[config.mk]
export PLATFORM = asap7
export DESIGN_NAME = node_port_ctrl
export DESIGN_NICKNAME = d
export VERILOG_FILES = /design/src/rtl/node_port_ctrl.sv
export SDC_FILE = /design/constraint.sdc
export NUM_CORES = 1
export LEC_CHECK = 0
export ABC_CLOCK_PERIOD_IN_PS = 510
export BUFFER_PORTS_ARGS = -buffer_cell BUFx2_ASAP7_75t_R
export CAP_MARGIN = 5
export CORE_ASPECT_RATIO = 0.6
export CORE_MARGIN = 1.2
export CORE_UTILIZATION = 64
export CORNER = BC
export CTS_CLUSTER_DIAMETER = 50
export DETAILED_ROUTE_END_ITERATION = 16
export PLACE_DENSITY = 0.86
export SYNTH_ARGS = -nofsm -noshare
export SYNTH_HDL_FRONTEND = slang
export SYNTH_SLANG_ARGS = --single-unit
[constraint.sdc]
# times in ps, capacitances in fF
create_clock -name Clk_R -period 510 [get_ports Clk_R]
set_input_delay 25.5 -clock Clk_R [delete_from_list [all_inputs] [get_ports Clk_R]]
set_output_delay 25.5 -clock Clk_R [all_outputs]
set_load 3 [all_outputs]
[src/rtl/node_port_ctrl.sv]
// node_port_ctrl -- node-side endpoint of the router-core node interface.
//
// Outbound: application packets are queued in a TX FIFO and offered to the
// router core one at a time on Packet_From_Node/Packet_From_Node_Valid. Each
// offer is held until Core_Load_Ack; an offer that sees no ack for
// ACK_TIMEOUT cycles is withdrawn for one cycle and retried. After MAX_RETRY
// failed attempts the packet is discarded and tx_err pulses for one cycle.
// Inbound: every Packet_To_Node_Valid cycle pushes Packet_To_Node into an RX
// FIFO (first-word fall-through). A packet arriving while the FIFO is full is
// dropped and the sticky rx_overflow flag is set until reset.
//
// Ports:
//   Clk_R, Rst                      clock (rising edge), async active-high reset
//   app_tx_data/valid/ready         application -> outbound FIFO handshake
//   Packet_From_Node[_Valid]        registered offer to the router core
//   Core_Load_Ack                   router core accepted the offer (1-cycle pulse)
//   Packet_To_Node[_Valid]          inbound packet from the router core
//   app_rx_data/valid/ready         inbound FIFO head -> application handshake
//   tx_err                          1-cycle pulse when a packet is discarded
//   rx_overflow                     sticky inbound-drop flag
//
// Optional build macro NODE_PORT_STATS_EN adds 16-bit saturating counters
// stat_tx_sent, stat_tx_retry, stat_tx_drop and stat_rx_drop.
module node_port_ctrl #(
  parameter int TX_DEPTH    = 4,
  parameter int RX_DEPTH    = 4,
  parameter int ACK_TIMEOUT = 16,
  parameter int MAX_RETRY   = 3
) (
  input  logic        Clk_R,
  input  logic        Rst,
  input  logic [28:0] app_tx_data,
  input  logic        app_tx_valid,
  output logic        app_tx_ready,
  output logic [28:0] Packet_From_Node,
  output logic        Packet_From_Node_Valid,
  input  logic        Core_Load_Ack,
  input  logic [23:0] Packet_To_Node,
  input  logic        Packet_To_Node_Valid,
  output logic [23:0] app_rx_data,
  output logic        app_rx_valid,
  input  logic        app_rx_ready,
  output logic        tx_err,
`ifdef NODE_PORT_STATS_EN
  output logic        rx_overflow,
  output logic [15:0] stat_tx_sent,
  output logic [15:0] stat_tx_retry,
  output logic [15:0] stat_tx_drop,
  output logic [15:0] stat_rx_drop
`else
  output logic        rx_overflow
`endif
);

  localparam int TXA = $clog2(TX_DEPTH);
  localparam int RXA = $clog2(RX_DEPTH);
  localparam int TW  = $clog2(ACK_TIMEOUT);
  localparam int RW  = $clog2(MAX_RETRY + 1);

  typedef enum logic [1:0] {IDLE, OFFER, BACKOFF} state_t;

  // ---------------- outbound FIFO ----------------
  logic [28:0]  tx_mem [TX_DEPTH];
  logic [TXA-1:0] tx_wr, tx_rd;
  logic [TXA:0]   tx_cnt;
  logic           tx_push, tx_pop;

  assign app_tx_ready = (tx_cnt != (TXA+1)'(TX_DEPTH));
  assign tx_push      = app_tx_valid && app_tx_ready;

  always_ff @(posedge Clk_R) begin
    if (tx_push) tx_mem[tx_wr] <= app_tx_data;
  end

  always_ff @(posedge Clk_R or posedge Rst) begin
    if (Rst) begin
      tx_wr  <= '0;
      tx_rd  <= '0;
      tx_cnt <= '0;
    end else begin
      if (tx_push) tx_wr <= tx_wr + TXA'(1);
      if (tx_pop)  tx_rd <= tx_rd + TXA'(1);
      case ({tx_push, tx_pop})
        2'b10:   tx_cnt <= tx_cnt + (TXA+1)'(1);
        2'b01:   tx_cnt <= tx_cnt - (TXA+1)'(1);
        default: ;
      endcase
    end
  end

  // ---------------- outbound offer FSM ----------------
  state_t         state;
  logic [TW-1:0]  timer;
  logic [RW-1:0]  retry;
  logic [RW:0]    retry_p1;
  logic           ack_hit, timeout, last_try;

  // Ack is only meaningful while offering; it takes priority over timeout.
  assign ack_hit  = (state == OFFER) && Core_Load_Ack;
  assign timeout  = (state == OFFER) && !Core_Load_Ack && (timer == TW'(ACK_TIMEOUT - 1));
  assign retry_p1 = {1'b0, retry} + (RW+1)'(1);
  assign last_try = (retry_p1 == (RW+1)'(MAX_RETRY));
  // The head leaves the FIFO on acceptance or on final discard.
  assign tx_pop   = ack_hit || (timeout && last_try);

  always_ff @(posedge Clk_R or posedge Rst) begin
    if (Rst) begin
      state                  <= IDLE;
      Packet_From_Node       <= '0;
      Packet_From_Node_Valid <= 1'b0;
      timer                  <= '0;
      retry                  <= '0;
      tx_err                 <= 1'b0;
    end else begin
      tx_err <= 1'b0;
      case (state)
        IDLE: begin
          if (tx_cnt != '0) begin
            Packet_From_Node       <= tx_mem[tx_rd];
            Packet_From_Node_Valid <= 1'b1;
            timer                  <= '0;
            retry                  <= '0;
            state                  <= OFFER;
          end
        end
        OFFER: begin
          if (ack_hit) begin
            Packet_From_Node_Valid <= 1'b0;
            state                  <= IDLE;
          end else if (timeout) begin
            Packet_From_Node_Valid <= 1'b0;
            if (last_try) begin
              tx_err <= 1'b1;
              state  <= IDLE;
            end else begin
              retry <= retry_p1[RW-1:0];
              state <= BACKOFF;
            end
          end else begin
            timer <= timer + TW'(1);
          end
        end
        BACKOFF: begin
          Packet_From_Node_Valid <= 1'b1;
          timer                  <= '0;
          state                  <= OFFER;
        end
        default: state <= IDLE;
      endcase
    end
  end

  // ---------------- inbound FIFO ----------------
  logic [23:0]    rx_mem [RX_DEPTH];
  logic [RXA-1:0] rx_wr, rx_rd;
  logic [RXA:0]   rx_cnt;
  logic           rx_full, rx_push, rx_pop, rx_drop;

  // Fullness uses the registered count; a same-cycle pop frees no space.
  assign rx_full      = (rx_cnt == (RXA+1)'(RX_DEPTH));
  assign rx_push      = Packet_To_Node_Valid && !rx_full;
  assign rx_drop      = Packet_To_Node_Valid && rx_full;
  assign app_rx_valid = (rx_cnt != '0);
  assign rx_pop       = app_rx_valid && app_rx_ready;
  // Head is forced to zero when empty so stale storage never shows.
  assign app_rx_data  = app_rx_valid ? rx_mem[rx_rd] : '0;

  always_ff @(posedge Clk_R) begin
    if (rx_push) rx_mem[rx_wr] <= Packet_To_Node;
  end

  always_ff @(posedge Clk_R or posedge Rst) begin
    if (Rst) begin
      rx_wr       <= '0;
      rx_rd       <= '0;
      rx_cnt      <= '0;
      rx_overflow <= 1'b0;
    end else begin
      if (rx_push) rx_wr <= rx_wr + RXA'(1);
      if (rx_pop)  rx_rd <= rx_rd + RXA'(1);
      if (rx_drop) rx_overflow <= 1'b1;
      case ({rx_push, rx_pop})
        2'b10:   rx_cnt <= rx_cnt + (RXA+1)'(1);
        2'b01:   rx_cnt <= rx_cnt - (RXA+1)'(1);
        default: ;
      endcase
    end
  end

`ifdef NODE_PORT_STATS_EN
  // ---------------- saturating statistics ----------------
  always_ff @(posedge Clk_R or posedge Rst) begin
    if (Rst) begin
      stat_tx_sent  <= '0;
      stat_tx_retry <= '0;
      stat_tx_drop  <= '0;
      stat_rx_drop  <= '0;
    end else begin
      if (ack_hit && stat_tx_sent != '1)                 stat_tx_sent  <= stat_tx_sent + 16'd1;
      if (timeout && !last_try && stat_tx_retry != '1)   stat_tx_retry <= stat_tx_retry + 16'd1;
      if (timeout && last_try && stat_tx_drop != '1)     stat_tx_drop  <= stat_tx_drop + 16'd1;
      if (rx_drop && stat_rx_drop != '1)                 stat_rx_drop  <= stat_rx_drop + 16'd1;
    end
  end
`endif

endmodule

==> results of run 1 <==
synth_stat cells, types with 2 or more instances:
cell / instances
AND2x2: 5
AND3x1: 9
AND3x4: 2
AO21x1: 219
AO21x2: 2
BUFx2: 52
BUFx3: 22
BUFx4f: 4
BUFx6f: 9
DFFASRHQNx1: 54
DFFHQNx1: 212
INVx1: 163
INVx2: 2
NAND2x1: 110
NOR2x1: 216
OA211x2: 110
OA21x2: 60
OAI21x1: 3
OR2x2: 2
OR3x1: 36
OR4x1: 4
XNOR2x2: 10
XOR2x2: 2
tightest hold or removal path: cells and delay by family:
kind	cells	cell delay, ps
buffers and inverters	5	74
metrics by stage:
step                      cell area [um^2]  utilization [%]  cells  setup slack, ps
after detailed placement               180             68.5   1502              199
final                                  207             78.5   1814              128
after floorplan                        175                -   1373              324
after global routing                   207             78.5   1814              116
after global placement                 180             68.5   1502              198
after CTS                              206             78.2   1802              132
cell usage in the layout (no fill, tap or decap), types with 4 or more instances in the layout:
master	count
OA211x2	110
OA21x2	60
TIEHIx1	54
OR4x1	4
BUFx3	7
DFFASRHQNx1	54
AND2x2	5
INVx1	163
XNOR2x2	10
BUFx8	25
NOR2x1	216
BUFx4	4
NAND2x1	110
DFFHQNx1	212
BUFx2	385
OR3x1	36
AND3x1	9
BUFx4f	10
AO21x1	219
report_power, final:
group	leakage, nW	internal, mW	switching (mW)
combinational	70.7	1.26	1.01
clock	6.35	0.365	0.279
sequential	39.3	1.51	0.364
total	116	3.14	1.66
kinds of logic (layout without fill, tap and decap cells):
logic type	after synthesis	count (layout)
flops	266	266
compound gates	399	399
buf+inv	252	601
other cells	1	54
simple gates	388	388
xor+xnor	14	14
final timing paths:
path                                       from              endpoint  slack (ps)  depth (start not counted)
max in group asynchronous                   Rst   Packet_From_Node[0]         451                          5
hold / removal                              Rst                tx_err           2                          5
hold reg to reg                     rx_overflow           rx_overflow          38                          1
setup reg to reg                       tx_rd[1]  Packet_From_Node[27]         187                          4
min in group Clk_R         Packet_To_Node_Valid           rx_overflow           2                          6
setup / recovery                       rx_rd[1]       app_rx_data[22]         128                          4
flip-flops by register name, summed over array words and instances (netlist names), 3 cells and up:
register,cells
Packet_From_Node,29
tx_mem,116
timer,4
rx_mem,96
rx_cnt,3
tx_cnt,3
routing by layer:
metal | up-vias | track usage, %
M7 | - | 0
M6 | 0 | 0
M5 | 0 | 2.55
M4 | 134 | 2.17
M3 | 805 | 22.5
M2 | 6682 | 28.2
M1 | 5006 | -
final cells by class:
class,instances,share of cell area [%]
Timing Repair Buffer,384,13.7
Inverter,165,3.51
Sequential cell,266,39.8
Tap cell,92,1.30
Tie cell,54,1.14
Multi-Input combinational cell,801,36.9
Clock buffer,52,3.68
==> summary.txt, run 1 <==
Setup path
  • Req. time, crit path: 485 ps
  • Setup crit end kind: output port
  • Worst Path Buf+Inv: 2
  • CP peak stage delay: 92 ps
  • Cells along the critical path: INVx1, OA211x2, OA21x2, BUFx2
  • CP max FO: 25
  • CP Class: reg2out
  • Top cell family by delay on the critical path: buffers and inverters
  • Startpoint Class: flip-flop
  • Arr. time, crit path: 356 ps
  • CP max-delay cell: DFFASRHQNx1

Power and ir drop
  • Max VDD drop: 10.4 mV
  • Power Total: 4.79 mW
  • Power per cell area: 23200 nW/um^2
  • Lkg Pwr: 116 nW

Clocking
  • Clk sinks: 266
  • Clk buf depth: 3
  • PostCTS Resize Cnt: 0
  • Root buffer cell: BUFx4
  • CTS tree: done
  • Worst skew pair latency: 77 ps
  • Total CTS buffers: 28
  • Setup Buffers After CTS: 0
  • # hold bufs at CTS: 248
  • H-tree levels: 1
  • Reg clk slew, reported paths: 14 ps

Floorplanning
  • Row cnt: 46
  • Die Y: 15.1 um
  • Ports: 117
  • Starting Density: 65.9%
  • Die ar.: 358 um^2
  • Core area: 263 um^2
  • Die Wd: 23.6 um

Timing
  • RSZ-0062 raised after global routing: false
  • Period utilization: 74.8%
  • Final Hold Fails: 0
  • Final Max Slew Viols: 0
  • # setup viols final: 0
  • WHS: 1.58 ps
  • Final Skew: 6.75 ps
  • Slew @ Worst Pin: 256 ps
  • Highest Clock Rate: 2620 MHz
  • Post-route setup TNS: 0 ps
  • Fin crit period: 382 ps
  • Slew headroom: 20.0%

Yosys
  • Top post-synthesis cells by area: DFFHQNx1 (36%), DFFASRHQNx1 (12%), AO21x1 (11%), NOR2x1 (11%), OA211x2 (7.4%)
  • Cell accounting for the most synthesized area: DFFHQNx1
  • Register area share after synthesis: 47.5%
  • Synth Area per Inst: 0.131 um^2
  • Synth Register Bits: 266
  • Synth warnings: 1
  • Simple-gate portion of the synthesized area: 19.9%
  • Synth top area share: 35.7%
  • Most used DFF post-synth: DFFHQNx1
  • Synthesized cell area: 173 um^2
  • XOR/XNOR Fraction of Synth Area: 1.31%
  • Ys async rst share: 20.3%
  • Main combinational cell family by area after synthesis: compound AO/OA/AOI/OAI gates
  • Unique cell type count in the Yosys netlist: 35
  • Synth Instances: 1320
  • Area share of fa/ha/maj cells after synthesis: 0%
  • Complex-gate fraction of the synthesized area: 22.8%

Finish
  • FILL cells: 1180
  • Multi-input logic area: 76.1 um^2
  • N_diodes: 0
  • Seq. cell area: 82.3 um^2
  • Share of cells above drive strength 1: 36.9%
  • Fin nets: 1759
  • Area added between synthesis and finish: 19.2%

Routing
  • Top routing layer used: M5
  • DR WL M4: 359 um
  • Final WL: 3450 um
  • Via density: 6.96
  • M3 Routed Length: 1660 um
  • Wire per inst: 1.90 um
  • Via count: 12600
  • Remaining DRCs: 0
  • Drt initial violations: 254
  • ANT nets after route: 0
  • First-pass iteration count of the detailed router: 4
  • WL M2: 1310 um

GRT
  • GRT Overall Usage: 11.4%
  • Largest net degree at the start of global routing: 59
  • Grt ovf: 0
  • First-pass GRT wire length: 5490 um
  • Via count of the first global-routing pass: 11500

Placed design
  • Post-DP HPWL: 1920 um
  • Buffers on Ports: 116
  • Routability cong.: 0.558

Run
  • Max_cap viols: 0

Worst hold path
  • Type of the most critical hold path: in2async

Run status
  • Status: finished clean
Note: power is estimated with default switching activity, not from simulation.
==> inputs of run 2 (changes only) <==
==> config.mk (replaced) <==
export PLATFORM = asap7
export DESIGN_NAME = node_port_ctrl
export DESIGN_NICKNAME = d
export VERILOG_FILES = /design/src/rtl/node_port_ctrl.sv
export SDC_FILE = /design/constraint.sdc
export NUM_CORES = 1
export LEC_CHECK = 0
export ABC_CLOCK_PERIOD_IN_PS = 340
export BUFFER_PORTS_ARGS = -buffer_cell BUFx2_ASAP7_75t_R
export CAP_MARGIN = 5
export CORE_ASPECT_RATIO = 0.6
export CORE_MARGIN = 1.2
export CORE_UTILIZATION = 54
export CORNER = BC
export CTS_CLUSTER_DIAMETER = 50
export DETAILED_ROUTE_END_ITERATION = 16
export PLACE_DENSITY = 0.78
export SYNTH_ARGS = -nofsm -noshare
export SYNTH_HDL_FRONTEND = slang
export SYNTH_SLANG_ARGS = --single-unit
==> constraint.sdc (replaced) <==
# times in ps, capacitances in fF
create_clock -name Clk_R -period 340 [get_ports Clk_R]
set_input_delay 17 -clock Clk_R [delete_from_list [all_inputs] [get_ports Clk_R]]
set_output_delay 17 -clock Clk_R [all_outputs]
set_load 3 [all_outputs]
==> run 2 against run 1 <==
- the flow now finishes with violations (negative hold slack)
- worst setup slack lost 96 ps
- clock-buffer cell count shrank 33
- first-iteration DRC count grew 14%
- global-route usage shrank 1.8 points
- sequential power grew 47%
- critical path type unchanged
==> summary.txt, run 2 (synthesized netlist as in run 1, its figures left out) <==
Finish
  • Multi-input logic area: 76.1 um^2 (unchanged)
  • Seq. cell area: 82.3 um^2 (unchanged)
  • Biggest regs: tx_mem: 116 flops, rx_mem: 96 flops, Packet_From_Node: 29 flops
  • Most frequent cells in the layout: BUFx2 (337), AO21x1 (219), NOR2x1 (216)
  • Fin nets: 1726 (-1.9%)
  • Most common cell after layout, fill and taps aside: BUFx2
  • Top reg by flops: tx_mem
  • Number of flip-flops in the largest register: 116 (unchanged)
  • Area added between synthesis and finish: 17.8%
  • Share of cells above drive strength 1: 35.2% (-1.8 points)
  • FILL cells: 1540 (+31%)
  • N_diodes: 0 (unchanged)

Setup path
  • CP Class: reg2out
  • Reg-to-reg endpoint: tx_mem[1][2]
  • R2r setup slk: 89 ps (-98 ps)
  • Setup crit end kind: output port
  • Req. time, crit path: 323 ps (-161 ps)
  • Arr. time, crit path: 291 ps (-66 ps)
  • Startpoint Class: flip-flop
  • Reg-to-Reg Start: tx_cnt[1]
  • Worst r2r path cells: 7 (+3)
  • CP max FO: 25 (unchanged)

Floorplanning
  • Die Y: 16.3 um (+7.5%)
  • Ports: 117 (unchanged)
  • Row cnt: 50 (+8.7%)
  • Starting Density: 55.6% (-10 points)
  • Die Wd: 25.5 um (+8.0%)
  • Core area: 311 um^2 (+18%)
  • Die ar.: 415 um^2 (+16%)

Timing
  • Post-route setup TNS: 0 ps (unchanged)
  • Slew headroom: 48.9% (+29 points)
  • Final Hold Fails: 3 (+3)
  • # setup viols final: 0 (unchanged)
  • RSZ-0062 raised after global routing: false
  • Fin crit period: 308 ps
  • Final Max Slew Viols: 0 (unchanged)
  • Setup ws final: 32.4 ps (-95.9 ps)
  • Slew @ Worst Pin: 164 ps (-92.4 ps)
  • WHS: -3.27 ps (-4.86 ps)
  • Highest Clock Rate: 3250 MHz
  • Final Skew: 5.57 ps (-1.18 ps)
  • Period utilization: 90.5%

Clocking
  • Root buffer cell: BUFx8
  • Reg clk slew, reported paths: 16 ps (+2 ps)
  • Clk buf depth: 3 (unchanged)
  • H-tree levels: 1 (unchanged)
  • Worst skew pair latency: 63 ps (-13 ps)
  • Total CTS buffers: 14 (-50%)
  • Clk sinks: 266 (unchanged)
  • CTS tree: done
  • Setup Buffers After CTS: 0 (unchanged)

Routing
  • Via density: 6.88 (-1.2%)
  • Remaining DRCs: 0 (unchanged)
  • Final WL: 3290 um (-4.6%)
  • ANT nets after route: 0 (unchanged)
  • First-pass iteration count of the detailed router: 4 (unchanged)
  • Drt initial violations: 290 (+14%)
  • Wire per inst: 1.85 um (-2.5%)
  • Via count: 12200 (-3.3%)

GRT
  • Via count of the first global-routing pass: 11200 (-2.5%)
  • First-pass GRT wire length: 5330 um (-3.0%)
  • GRT Overall Usage: 9.54% (-1.8 points)
  • Largest net degree at the start of global routing: 59 (unchanged)
  • Grt ovf: 0 (unchanged)

Worst hold path
  • Type of the most critical hold path: in2async

Placed design
  • Buffers on Ports: 116 (unchanged)
  • Post-DP HPWL: 2040 um (+6.4%)
  • DP Worst Slack: 104 ps (-95.1 ps)
  • Routability cong.: 0.551 (-1.3%)

Run status
  • Failing checks: negative hold slack
  • Status: finished with violations

Run
  • Max_cap viols: 0 (unchanged)

Power and ir drop
  • Power per cell area: 34500 nW/um^2 (+49%)
  • Lkg Pwr: 116 nW (-0.65%)
  • Max VDD drop: 7.99 mV (-23%)
[run 2: worst max path at each step]
stage	start	to	cells after the start
3_5_place_dp	rx_cnt[1]	rx_mem[0][7]	6
6_report	rx_rd[1]	app_rx_data[12]	5
2_1_floorplan	rx_cnt[1]	rx_mem[0][10]	6
3_3_place_gp	rx_cnt[1]	rx_mem[1][0]	6
4_1_cts	rx_rd[1]	app_rx_data[5]	5
5_1_grt	rx_rd[1]	app_rx_data[7]	5
[run 2: what timing repair did]
item	in CTS	in global routing
gates resized for setup	0	0
hold endpoints to repair	260	0
hold buffers	221	0
[run 2: power breakdown]
group          total, mW  leakage [nW]  internal, mW  switching, mW
Combinational       3.45          71.0          1.89           1.56
Clock              0.836          5.29         0.419          0.418
Sequential          2.75          39.3          2.26          0.489
Total               7.03           116          4.57           2.47
[run 2: layout make-up]
type	count	share of cell area [%]
Sequential cell	266	40.3
Multi-Input combinational cell	801	37.3
Timing Repair Buffer	365	13.5
Inverter	165	3.55
Clock buffer	19	2.44
Tap cell	100	1.43
Tie cell	54	1.16
Clock inverter	5	0.343
[run 2: critical path: stages, from the launching register on]
cell and delay (ps):
DFFASRHQNx1 40, BUFx3 23, INVx1 56, OA211x2 55, OA21x2 18, BUFx2 17
[run 2: metrics by stage]
stage | instance area (um^2) | hold WS, ps | std cells | power, mW | utilization [%]
2_1_floorplan | 175 | 20.6 | 1373 | 5.58 | -
3_3_place_gp | 182 | 36.5 | 1530 | 5.99 | 58.6
3_5_place_dp | 182 | 36.4 | 1530 | 6.02 | 58.6
4_1_cts | 204 | 0.138 | 1775 | 7.03 | 65.6
5_1_grt | 204 | 0.688 | 1775 | 7.28 | 65.6
6_report | 204 | -3.27 | 1775 | 7.03 | 65.6
[run 2: layer usage]
| layer | routed length [um] | share of wire (%) | global-route usage [%] |
|---|---|---|---|
| M4 | 280 | 8.5 | 1.91 |
| M7 | 0 | 0 | 0 |
| M5 | 118 | 3.6 | 2.14 |
| M2 | 1410 | 43 | 24.1 |
| M3 | 1480 | 45 | 18.4 |
| M6 | 0 | 0 | 0 |
